File: src/rtl/err_pkg.sv
// rtl/err_pkg.sv - shared types and constants for the error sequencer
package err_pkg;

   // Sequencer states
   typedef enum logic [1:0] {
      IDLE  = 2'd0,
      CLR   = 2'd1,
      ACCUM = 2'd2,
      DONE  = 2'd3
   } err_state_t;

   // Number of weighted IR terms summed per sample set
   localparam int NUM_TERMS = 8;

   // Width of the datapath operand select
   localparam int SEL_W = 3;

   // Operand select encoding: even = right sensors (added), odd = left (subtracted)
   localparam logic [SEL_W-1:0] SEL_R0 = 3'd0;
   localparam logic [SEL_W-1:0] SEL_L0 = 3'd1;
   localparam logic [SEL_W-1:0] SEL_R1 = 3'd2;
   localparam logic [SEL_W-1:0] SEL_L1 = 3'd3;
   localparam logic [SEL_W-1:0] SEL_R2 = 3'd4;
   localparam logic [SEL_W-1:0] SEL_L2 = 3'd5;
   localparam logic [SEL_W-1:0] SEL_R3 = 3'd6;
   localparam logic [SEL_W-1:0] SEL_L3 = 3'd7;

   // Counter value of the last term in ACCUM
   localparam logic [SEL_W-1:0] CNT_LAST = SEL_W'(NUM_TERMS - 1);

endpackage

File: src/rtl/err_compute_sm.sv
// rtl/err_compute_sm.sv - accumulate sequencer for the line-follower error datapath
module err_compute_sm
   import err_pkg::*;
(
   input  logic             clk,
   input  logic             rst_n,
   input  logic             IR_vld,
   input  logic             clr_ovr,
   output logic             clr_accum,
   output logic             en_accum,
   output logic             sub,
   output logic [SEL_W-1:0] sel,
   output logic             busy,
   output logic             err_vld,
   output logic             ovr
);

   err_state_t       state_q;
   err_state_t       state_d;
   logic [SEL_W-1:0] cnt_q;
   logic [SEL_W-1:0] cnt_d;
   logic             ovr_q;
   logic             ovr_set;

   // State and term counter registers; reset aborts any sequence in flight
   always_ff @(posedge clk or negedge rst_n) begin
      if (!rst_n) begin
         state_q <= IDLE;
         cnt_q   <= SEL_R0;
      end else begin
         state_q <= state_d;
         cnt_q   <= cnt_d;
      end
   end

   // Next state and counter: one clear cycle, eight accumulate cycles, one done cycle
   always_comb begin
      state_d = state_q;
      cnt_d   = cnt_q;
      case (state_q)
         IDLE: begin
            cnt_d = SEL_R0;
            if (IR_vld) begin
               state_d = CLR;
            end
         end
         CLR: begin
            cnt_d   = SEL_R0;
            state_d = ACCUM;
         end
         ACCUM: begin
            if (cnt_q == CNT_LAST) begin
               cnt_d   = SEL_R0;
               state_d = DONE;
            end else begin
               cnt_d = cnt_q + SEL_W'(1);
            end
         end
         DONE: begin
            // A new sample set arriving here starts straight away; not an overrun
            cnt_d   = SEL_R0;
            state_d = IR_vld ? CLR : IDLE;
         end
         default: begin
            cnt_d   = SEL_R0;
            state_d = IDLE;
         end
      endcase
   end

   // Moore output decode from state and term counter
   always_comb begin
      clr_accum = 1'b0;
      en_accum  = 1'b0;
      sub       = 1'b0;
      sel       = SEL_R0;
      busy      = 1'b0;
      err_vld   = 1'b0;
      case (state_q)
         CLR: begin
            clr_accum = 1'b1;
            busy      = 1'b1;
         end
         ACCUM: begin
            en_accum = 1'b1;
            sel      = cnt_q;
            sub      = cnt_q[0];
            busy     = 1'b1;
         end
         DONE: begin
            err_vld = 1'b1;
            busy    = 1'b1;
         end
         default: begin
            busy = 1'b0;
         end
      endcase
   end

   // A sample set arriving mid-sequence is dropped and flagged
   assign ovr_set = IR_vld && ((state_q == CLR) || (state_q == ACCUM));

   // Sticky overrun flag; a new overrun beats a simultaneous clear
   always_ff @(posedge clk or negedge rst_n) begin
      if (!rst_n) begin
         ovr_q <= 1'b0;
      end else if (ovr_set) begin
         ovr_q <= 1'b1;
      end else if (clr_ovr) begin
         ovr_q <= 1'b0;
      end
   end

   assign ovr = ovr_q;

endmodule

File: config.mk
export PLATFORM = asap7
export DESIGN_NAME = err_compute_sm
export DESIGN_NICKNAME = d
export VERILOG_FILES = /design/src/rtl/err_pkg.sv /design/src/rtl/err_compute_sm.sv
export SDC_FILE = /design/constraint.sdc
export NUM_CORES = 1
export LEC_CHECK = 0
export ABC_AREA = 1
export BUFFER_PORTS_ARGS = -buffer_cell BUFx2_ASAP7_75t_R
export CAP_MARGIN = 10
export CORE_UTILIZATION = 26
export CORNER = BC
export CTS_BUF_LIST = BUFx16f_ASAP7_75t_R
export CTS_CLUSTER_SIZE = 25
export DETAILED_ROUTE_END_ITERATION = 10
export REMOVE_ABC_BUFFERS = 1
export SKIP_CTS_REPAIR_TIMING = 1
export SLEW_MARGIN = 40
export SYNTH_ARGS = -nofsm -noshare
export SYNTH_HDL_FRONTEND = slang
export SYNTH_SLANG_ARGS = --single-unit
File: constraint.sdc
# times in ps, capacitances in fF
create_clock -name clk -period 225 [get_ports clk]
set_clock_uncertainty 5 [all_clocks]
set_input_delay 33.75 -clock clk [delete_from_list [all_inputs] [get_ports clk]]
set_output_delay 33.75 -clock clk [all_outputs]
set_load 0.5 [all_outputs]
==> insert_results.sql, run 1 <==
INSERT INTO impl_metrics (metric_group, metric, value, unit) VALUES
('run_status', 'status', 'complete, no violations', ''),
('clocking', 'clk_latency_worst_skew_pair', '27', 'ps'),
('cells_and_area', 'final-instance-count-excl-fill', '88', ''),
('placed_design', 'place_ws', '58.1', 'ps'),
('critical_path', 'critical_path.max_stage_delay', '63', 'ps'),
('drt', 'detail_route.vias_per_cell', '4.10', ''),
('drt', 'postRouteWirelength', '93', 'um'),
('critical_path', 'worstSetupStartpointType', 'register', ''),
('power', 'leakage_component_of_the_power', '3.95', 'nW'),
('power', 'ir_drop', '6.97', 'mV'),
('yosys', 'synth_area', '5.29', 'um2'),
('yosys', 'yosys_most_used_dff', 'DFFASRHQNx1', ''),
('floorplan', 'die_h', '6.51', 'um'),
('critical_path', 'arrival', '157', 'ps'),
('floorplan', 'rows', '16', ''),
('yosys', 'postSynthAreaPerCell', '0.136', 'um2'),
('timing', 'transition_time_at_the_pin_with_the_least_slew_margin', '74.8', 'ps'),
('critical_path', 'critical_path.top_delay_family', 'flip-flops', ''),
('critical_path', 'worst_path_max_delay_cell', 'DFFASRHQNx1', ''),
('clocking', 'depth_of_the_cts_h_tree', '1', ''),
('cells_and_area', 'nNetsFinal', '62', ''),
('timing', 'setup_viol', '0', ''),
('yosys', 'synthTopCellsByArea', 'DFFASRHQNx1 (43%), NOR2x1 (9.9%), NAND2x1 (8.3%), AND3x1 (6.6%), INVx1 (4.1%)', ''),
('floorplan', 'io_pins', '13', ''),
('timing', 'final.period_utilization', '86.9', '%'),
('yosys', 'postSynth.asyncResetShare', '100', '%'),
('placed_design', 'number_of_buffers_inserted_by_port_buffering', '12', ''),
('placed_design', 'gp_congestion', '0.462', ''),
('yosys', 'post-synth-top-area-fraction', '43.0', '%'),
('timing', 'unrepaired_setup_endpoints_after_global_routing', 'no', ''),
('clocking', 'clkSlewWorstSetupHoldPaths', '5', 'ps'),
('drt', 'dr.pass1.iters', '1', ''),
('timing', 'maxClockFrequency', '5110', 'MHz'),
('drt', 'final_antenna_net_count', '0', ''),
('timing', 'final_period_minus_worst_setup_slack', '196', 'ps'),
('power', 'cell_pwr_density', '46200', 'mW/mm2'),
('floorplan', 'fp.dieArea', '42.4', 'um2'),
('drt', 'wl_per_cell', '1.06', 'um'),
('yosys', 'yosysWarnings', '1', ''),
('clocking', 'cts_root_buf', 'BUFx16f', ''),
('placed_design', 'final_hpwl_from_detailed_placement', '71.9', 'um'),
('yosys', 'synth.cells.most_frequent', 'DFFASRHQNx1 (6), NOR2x1 (6), INVx1 (5), NAND2x1 (5), AND3x1 (4)', ''),
('critical_path', 'worst_ep_required_time', '186', 'ps'),
('min_path', 'min-delay-path-class', 'in2async', ''),
('placed_design', 'post-place-cells', '85', ''),
('critical_path', 'buffering_stage_count_on_the_worst_path_with_inverters_included', '2', ''),
('clocking', 'clock_tree.buffer_depth', '2', ''),
('drt', 'drt_first_iter_violations', '0', ''),
('cells_and_area', 'n_antenna_cell', '0', ''),
('floorplan', 'core_area', '19.4', 'um2'),
('yosys', 'synthDistinctLibCells', '18', ''),
('job', 'max-cap-violations', '0', ''),
('clocking', 'cts-buffers-inserted', '3', ''),
('timing', 'timing.max_slew.rel_slack', '76.6', '%'),
('timing', 'setup_tns', '0', 'ps'),
('power', 'report.power.total', '367', 'uW'),
('timing', 'final-max-slew-violation-count', '0', ''),
('critical_path', 'worstPathMaxFanout', '6', ''),
('timing', 'post-route-worst-setup-slack', '29.4', 'ps'),
('critical_path', 'timing.critical_path.cells', 'INVx1 > AND3x1 > BUFx2', ''),
('floorplan', 'fp.dieW', '6.51', 'um'),
('cells_and_area', 'area_growth_syn_to_layout', '50.1', '%'),
('global_routing', 'grt_max_degree', '11', ''),
('global_routing', 'number_of_global_route_vias_before_repair', '369', ''),
('clocking', 'cts_tree', 'done', ''),
('timing', 'final_hold_viol_count', '0', ''),
('yosys', 'netlist_instances', '39', ''),
('drt', 'vias', '361', ''),
('global_routing', 'grt_pass1_wl', '159', 'um'),
('global_routing', 'grt_usage', '3.21', '%'),
('cells_and_area', 'final_layout_size_suffix_gt1_share', '37.5', '%'),
('timing', 'timing.hold.ws', '1.78', 'ps'),
('floorplan', 'initial_utilization', '27.3', '%'),
('global_routing', 'grt-ovfl-total', '0', ''),
('yosys', 'synth.ff_latch_count', '6', ''),
('clocking', 'clock_sinks', '6', ''),
('critical_path', 'endpoint_kind', 'primary output', ''),
('drt', 'post-route-drc-count', '0', ''),
('yosys', 'synth_area_leader_cell', 'DFFASRHQNx1', ''),
('yosys', 'synth_sequential_area_ratio', '43.0', '%'),
('critical_path', 'critPathKind', 'reg2out', '');
==> worst reg2reg max path, delay by kind of cell (launching register included) <==
family	cells	stage delay [ps]
xor gates and xnor gates	1	33
DFF	1	69
and+or+nand+nor	2	16
==> flip-flops by register name, summed over array words and instances, names as in the netlist <==
name	cells
cnt_q	3
ovr	1
state_q	2
==> through the flow <==
step / util (%) / cell area (um2)
2_1_floorplan: - / 5.18
3_3_place_gp: 36.1 / 6.98
3_5_place_dp: 36.1 / 6.98
4_1_cts: 41.0 / 7.95
5_1_grt: 41.0 / 7.95
6_report: 41.0 / 7.95
==> path summary, 6_finish.rpt <==
path                            startpoint  depth (start not counted)  slack [ps]    endpoint
max in group asynchronous            rst_n                          1         206    cnt_q[2]
worst max register to register  state_q[0]                          3          88  state_q[0]
min in group clk                    IR_vld                          3          19  state_q[0]
worst min-delay path                 rst_n                          1           2  state_q[1]
worst min register to register         ovr                          2          47         ovr
worst max-delay path            state_q[1]                          3          29      sel[0]
==> power by group <==
group | internal, mW | total [mW] | leakage (nW) | switching (mW)
logic | 0.0681 | 0.122 | 2.31 | 0.0538
clock network | 0.121 | 0.147 | 0.978 | 0.0258
registers | 0.0626 | 0.0986 | 0.661 | 0.0361
==> logic make-up (layout without fill, tap and decap cells) <==
group / count (synthesis) / in the layout / synth area share (%)
simple gates: 18 / 18 / 32.2
buf+inv: 9 / 21 / 11.6
flops: 6 / 6 / 43.0
compound gates: 3 / 3 / 6.06
xor+xnor: 2 / 2 / 6.34
other cells: 1 / 6 / 0.826
==> layout make-up <==
type | count | area, um2
Multi-Input combinational cell | 23 | 2.36
Fill cell | 116 | 11.4
Timing Repair Buffer | 12 | 0.875
Tie cell | 6 | 0.262
Inverter | 6 | 0.277
Tap cell | 32 | 0.933
Clock buffer | 3 | 0.962
Sequential cell | 6 | 2.27
==> per-layer routing <==
metal / GRT usage [%] / wire [um] / up-vias
M1: - / - / 141
M7: 0 / 0 / -
M4: 1.50 / 6 / 12
M3: 4.94 / 37 / 19
M2: 6.17 / 36 / 189
M5: 3.69 / 13 / 0
M6: 0 / 0 / 0
==> cells in the final DEF (no fill, tap or decap), types with 3 or more instances in the layout <==
master,synthesis,layout
BUFx2,1,12
NOR2x1,6,6
AND3x1,4,4
NAND2x1,5,5
INVx1,5,5
DFFASRHQNx1,6,6
BUFx16f,0,3
TIEHIx1,1,6
No activity file was read; power rests on OpenSTA's default activity.
==> run 2: changes to the inputs <==
--- a/config.mk
+++ b/config.mk
@@ -13,6 +13,7 @@
 export CTS_BUF_LIST = BUFx16f_ASAP7_75t_R
 export CTS_CLUSTER_SIZE = 25
 export DETAILED_ROUTE_END_ITERATION = 10
+export PLACE_DENSITY = 0.55
 export REMOVE_ABC_BUFFERS = 1
 export SKIP_CTS_REPAIR_TIMING = 1
 export SLEW_MARGIN = 40
==> run 2 against run 1 <==
Compared with the run above:
- first-iteration DRC count unchanged
- sequential power down 0.4%
- flip-flop and latch count unchanged
- worst setup slack better by 1.4 ps
- sequential share of layout area unchanged
- combinational power about the same
- critical path type unchanged
- critical endpoint unchanged
- largest cell class unchanged
==> insert_results.sql, run 2 (synthesis results as in run 1) <==
INSERT INTO impl_metrics (metric_group, metric, value, unit) VALUES
('cells_and_area', 'regMostFlops', 'cnt_q', ''),
('job', 'max-cap-violations', '0', ''),
('drt', 'post-route-drc-count', '0', ''),
('timing', 'post-route-worst-setup-slack', '30.8', 'ps'),
('placed_design', 'final_hpwl_from_detailed_placement', '70.1', 'um'),
('critical_path', 'arrival', '155', 'ps'),
('drt', 'final_antenna_net_count', '0', ''),
('critical_path', 'critical_path.top_delay_family', 'flip-flops', ''),
('global_routing', 'grt-ovfl-total', '0', ''),
('drt', 'dr.pass1.iters', '1', ''),
('timing', 'unrepaired_setup_endpoints_after_global_routing', 'no', ''),
('global_routing', 'number_of_global_route_vias_before_repair', '340', ''),
('critical_path', 'worstSetupStartpointType', 'register', ''),
('clocking', 'cts_tree', 'done', ''),
('timing', 'final.period_utilization', '86.3', '%'),
('floorplan', 'fp.dieArea', '42.4', 'um2'),
('drt', 'wl_per_cell', '0.989', 'um'),
('floorplan', 'core_area', '19.4', 'um2'),
('clocking', 'clock_sinks', '6', ''),
('power', 'cell_pwr_density', '46100', 'mW/mm2'),
('cells_and_area', 'post_route_standard_cell_area_excluding_fillers', '7.95', 'um2'),
('placed_design', 'post-place-cells', '85', ''),
('timing', 'setup_viol', '0', ''),
('floorplan', 'io_pins', '13', ''),
('clocking', 'clkSlewWorstSetupHoldPaths', '5', 'ps'),
('drt', 'detail_route.vias_per_cell', '3.92', ''),
('floorplan', 'die_h', '6.51', 'um'),
('critical_path', 'endpoint_kind', 'primary output', ''),
('cells_and_area', 'area_growth_syn_to_layout', '50.1', '%'),
('placed_design', 'gp_congestion', '0.464', ''),
('power', 'leakage_component_of_the_power', '3.95', 'nW'),
('cells_and_area', 'fill_cells', '105', ''),
('drt', 'drt_first_iter_violations', '0', ''),
('cells_and_area', 'final_layout_size_suffix_gt1_share', '37.5', '%'),
('global_routing', 'grt_usage', '2.94', '%'),
('floorplan', 'fp.dieW', '6.51', 'um'),
('clocking', 'clock_tree.buffer_depth', '2', ''),
('cells_and_area', 'largest_register_ff_count', '3', ''),
('cells_and_area', 'most_common_library_cell_in_the_layout_ignoring_fill_and_taps', 'BUFx2', ''),
('placed_design', 'place_ws', '58.4', 'ps'),
('clocking', 'clk_latency_worst_skew_pair', '26', 'ps'),
('timing', 'final_period_minus_worst_setup_slack', '194', 'ps'),
('clocking', 'depth_of_the_cts_h_tree', '1', ''),
('global_routing', 'grt_max_degree', '11', ''),
('cells_and_area', 'nNetsFinal', '62', ''),
('critical_path', 'critical_path.max_stage_delay', '62', 'ps'),
('timing', 'final-max-slew-violation-count', '0', ''),
('timing', 'transition_time_at_the_pin_with_the_least_slew_margin', '74.3', 'ps'),
('critical_path', 'worst_path_max_delay_cell', 'DFFASRHQNx1', ''),
('drt', 'vias', '345', ''),
('clocking', 'cts_root_buf', 'BUFx16f', ''),
('cells_and_area', 'final_cell_mix', 'BUFx2 (12), NOR2x1 (6), DFFASRHQNx1 (6), TIEHIx1 (6)', ''),
('critical_path', 'worstPathMaxFanout', '6', ''),
('floorplan', 'rows', '16', ''),
('cells_and_area', 'final-instance-count-excl-fill', '88', ''),
('run_status', 'status', 'complete, no violations', ''),
('drt', 'postRouteWirelength', '87', 'um'),
('placed_design', 'number_of_buffers_inserted_by_port_buffering', '12', ''),
('timing', 'timing.max_slew.rel_slack', '76.8', '%'),
('floorplan', 'initial_utilization', '27.3', '%'),
('placed_design', 'dpl-instance-area', '6.98', 'um2'),
('critical_path', 'worst_ep_required_time', '186', 'ps'),
('critical_path', 'critPathKind', 'reg2out', ''),
('timing', 'maxClockFrequency', '5150', 'MHz'),
('global_routing', 'grt_pass1_wl', '139', 'um'),
('timing', 'setup_tns', '0', 'ps'),
('critical_path', 'buffering_stage_count_on_the_worst_path_with_inverters_included', '2', ''),
('timing', 'final_hold_viol_count', '0', ''),
('clocking', 'cts-buffers-inserted', '3', ''),
('power', 'ir_drop', '7.01', 'mV'),
('min_path', 'min-delay-path-class', 'in2async', ''),
('critical_path', 'timing.critical_path.cells', 'INVx1 > AND3x1 > BUFx2', ''),
('cells_and_area', 'n_antenna_cell', '0', '');
## run 2: worst paths after layout
kind,from,to,cells after the start,slack (ps)
worst max register to register,state_q[0],state_q[0],3,88
min in group clk,IR_vld,state_q[0],3,19
max in group asynchronous,rst_n,cnt_q[0],1,206
worst max-delay path,state_q[1],sel[0],3,31
worst min-delay path,rst_n,cnt_q[2],1,2
worst min register to register,ovr,ovr,2,46
## run 2: metrics by stage
step	hold slack [ps]	total power, mW	utilization, %
after floorplan	11.8	0.185	-
after global placement	34.1	0.222	36.1
after detailed placement	34.0	0.221	36.1
after CTS	2.20	0.369	41.0
after global routing	1.60	0.378	41.0
final	1.82	0.366	41.0
## run 2: cell type report
cell class	count	area, um2	area share (%)
multi-input combinational	23	2.36	29.7
sequential	6	2.27	28.6
clock buffer	3	0.962	12.1
tap	32	0.933	11.7
timing repair buffer	12	0.875	11.0
inverter	6	0.277	3.49
tie	6	0.262	3.30
## run 2: power by group
group	internal (mW)	leakage [nW]	switching, mW	total (mW)
Clock	0.121	0.978	0.0257	0.147
Sequential	0.0626	0.661	0.0357	0.0982
Combinational	0.0680	2.31	0.0534	0.121
Total	0.252	3.95	0.115	0.366
## run 2: routing by layer
metal	up-vias	track usage (%)	routed length, um
M7	-	0	0
M6	0	0	0
M5	0	2.36	7
M4	10	2.40	8
M3	23	4.26	34
M2	171	5.91	36
M1	141	-	-
==> run 3: changes to the inputs <==
--- a/config.mk
+++ b/config.mk
@@ -8,12 +8,13 @@
 export ABC_AREA = 1
 export BUFFER_PORTS_ARGS = -buffer_cell BUFx2_ASAP7_75t_R
 export CAP_MARGIN = 10
+export CELL_PAD_IN_SITES_DETAIL_PLACEMENT = 0
+export CELL_PAD_IN_SITES_GLOBAL_PLACEMENT = 1
 export CORE_UTILIZATION = 26
 export CORNER = BC
-export CTS_BUF_LIST = BUFx16f_ASAP7_75t_R
 export CTS_CLUSTER_SIZE = 25
 export DETAILED_ROUTE_END_ITERATION = 10
-export PLACE_DENSITY = 0.55
+export PLACE_DENSITY = 0.65
 export REMOVE_ABC_BUFFERS = 1
 export SKIP_CTS_REPAIR_TIMING = 1
 export SLEW_MARGIN = 40
==> run 3 against run 2 <==
Compared with the run above:
- die area is the same
- clock power down 79%
- non-clock buffer count grew 1
- final cell count up 1.1%
- wire length down 9.2%
- critical endpoint unchanged
- largest power group is now combinational logic
==> insert_results.sql, run 3 (synthesis results as in run 1) <==
INSERT INTO impl_metrics (metric_group, metric, value, unit) VALUES
('run_status', 'status', 'complete, no violations', ''),
('critical_path', 'count_of_cells_along_the_worst_register_to_register_path', '3', ''),
('cells_and_area', 'regArea', '2.27', 'um2'),
('min_path', 'min-delay-path-class', 'in2async', ''),
('timing', 'timing.max_slew.rel_slack', '76.8', '%'),
('cells_and_area', 'final_layout_size_suffix_gt1_share', '38.6', '%'),
('power', 'ir_drop', '6.00', 'mV'),
('drt', 'dr.pass1.iters', '2', ''),
('cells_and_area', 'regMostFlops', 'cnt_q', ''),
('critical_path', 'worst_ep_required_time', '186', 'ps'),
('drt', 'drt_first_iter_violations', '10', ''),
('critical_path', 'worstSetupStartpointType', 'register', ''),
('timing', 'unrepaired_setup_endpoints_after_global_routing', 'no', ''),
('placed_design', 'post-place-cells', '85', ''),
('clocking', 'cts_tree', 'done', ''),
('clocking', 'clkSlewWorstSetupHoldPaths', '9', 'ps'),
('drt', 'post-route-drc-count', '0', ''),
('power', 'cell_pwr_density', '34600', 'mW/mm2'),
('clocking', 'cts_root_buf', 'BUFx2', ''),
('global_routing', 'grt_pass1_wl', '135', 'um'),
('critical_path', 'worstReg2RegStart', 'state_q[0]', ''),
('floorplan', 'fp.dieW', '6.51', 'um'),
('placed_design', 'dpl-instance-area', '6.98', 'um2'),
('cells_and_area', 'area_growth_syn_to_layout', '37.5', '%'),
('drt', 'wl_per_cell', '0.888', 'um'),
('floorplan', 'initial_utilization', '27.3', '%'),
('clocking', 'depth_of_the_cts_h_tree', '1', ''),
('clocking', 'clock_tree.buffer_depth', '2', ''),
('timing', 'maxClockFrequency', '5120', 'MHz'),
('global_routing', 'number_of_global_route_vias_before_repair', '349', ''),
('timing', 'final.period_utilization', '86.9', '%'),
('floorplan', 'io_pins', '13', ''),
('cells_and_area', 'largest_register_ff_count', '3', ''),
('drt', 'detail_route.vias_per_cell', '3.93', ''),
('global_routing', 'grt_usage', '2.69', '%'),
('global_routing', 'grt_max_degree', '11', ''),
('timing', 'setup_viol', '0', ''),
('floorplan', 'core_area', '19.4', 'um2'),
('global_routing', 'grt-ovfl-total', '0', ''),
('cells_and_area', 'area_used_by_multi_input_combinational_logic', '2.36', 'um2'),
('cells_and_area', 'nNetsFinal', '63', ''),
('timing', 'final-max-slew-violation-count', '0', ''),
('critical_path', 'critical_path.reg2reg.endpoint', 'state_q[0]', ''),
('cells_and_area', 'final-instance-count-excl-fill', '89', ''),
('timing', 'setup_tns', '0', 'ps'),
('drt', 'final_antenna_net_count', '0', ''),
('clocking', 'clk_latency_worst_skew_pair', '26', 'ps'),
('job', 'max-cap-violations', '0', ''),
('cells_and_area', 'final_cell_mix', 'BUFx2 (16), NOR2x1 (6), DFFASRHQNx1 (6), TIEHIx1 (6)', ''),
('clocking', 'cts-buffers-inserted', '3', ''),
('critical_path', 'arrival', '157', 'ps'),
('power', 'report.power.total', '252', 'uW'),
('cells_and_area', 'n_antenna_cell', '0', ''),
('cells_and_area', 'post_route_standard_cell_area_excluding_fillers', '7.28', 'um2'),
('cells_and_area', 'most_common_library_cell_in_the_layout_ignoring_fill_and_taps', 'BUFx2', ''),
('floorplan', 'die_h', '6.51', 'um'),
('timing', 'timing.hold.ws', '8.88', 'ps'),
('critical_path', 'endpoint_kind', 'primary output', ''),
('placed_design', 'number_of_buffers_inserted_by_port_buffering', '12', ''),
('drt', 'vias', '350', ''),
('critical_path', 'reg2reg_slack', '88', 'ps'),
('timing', 'final_hold_viol_count', '0', ''),
('timing', 'final_period_minus_worst_setup_slack', '195', 'ps'),
('placed_design', 'gp_congestion', '0.471', ''),
('power', 'leakage_component_of_the_power', '3.15', 'nW'),
('floorplan', 'rows', '16', ''),
('critical_path', 'worstPathMaxFanout', '6', ''),
('timing', 'transition_time_at_the_pin_with_the_least_slew_margin', '74.2', 'ps'),
('placed_design', 'place_ws', '57.6', 'ps'),
('critical_path', 'critPathKind', 'reg2out', ''),
('cells_and_area', 'fill_cells', '112', ''),
('floorplan', 'fp.dieArea', '42.4', 'um2'),
('timing', 'post-route-worst-setup-slack', '29.6', 'ps'),
('cells_and_area', 'utilization', '37.6', '%'),
('placed_design', 'final_hpwl_from_detailed_placement', '68.1', 'um'),
('drt', 'postRouteWirelength', '79', 'um'),
('clocking', 'clock_sinks', '6', '');
-- run 3: changes by cell type in the layout (fill, tap and decap cells not counted), sizes merged --
| cell | change |
|---|---|
| BUF | +1 |
-- run 3: worst max path at each step --
stage	from	end	slack, ps
floorplan	state_q[1]	sel[0]	78
global placement	state_q[1]	sel[0]	60
detailed placement	state_q[1]	sel[0]	58
CTS	state_q[1]	sel[0]	28
global route	state_q[1]	sub	24
finish	state_q[1]	sel[0]	30
-- run 3: critical path: stages (launching register included) --
cell,delay (ps)
DFFASRHQNx1,63
INVx1,28
AND3x1,24
BUFx2,14
-- run 3: metal layers --
layer	GRT usage [%]	share of wire [%]	up-vias	wire length, um
M1	-	-	143	-
M2	5.54	39	177	31
M3	4.18	47	22	37
M4	1.00	7.6	8	6
M5	2.87	6.3	0	5
M6	0	0	0	0
M7	0	0	-	0
-- run 3: area by class of cell --
class	count	share of cell area, %
inverters	6	3.81
clock buffers	3	3.01
tie cells	6	3.61
repair buffers	13	13.0
multi-input cells	23	32.5
well taps	32	12.8
flip-flops and latches	6	31.3
-- run 3: power breakdown --
part	switching, mW	internal [mW]	leakage, nW	total [mW]
logic	0.0541	0.0683	2.36	0.122
clock network	0.0135	0.0177	0.130	0.0312
registers	0.0356	0.0623	0.661	0.0979
total	0.103	0.148	3.15	0.252
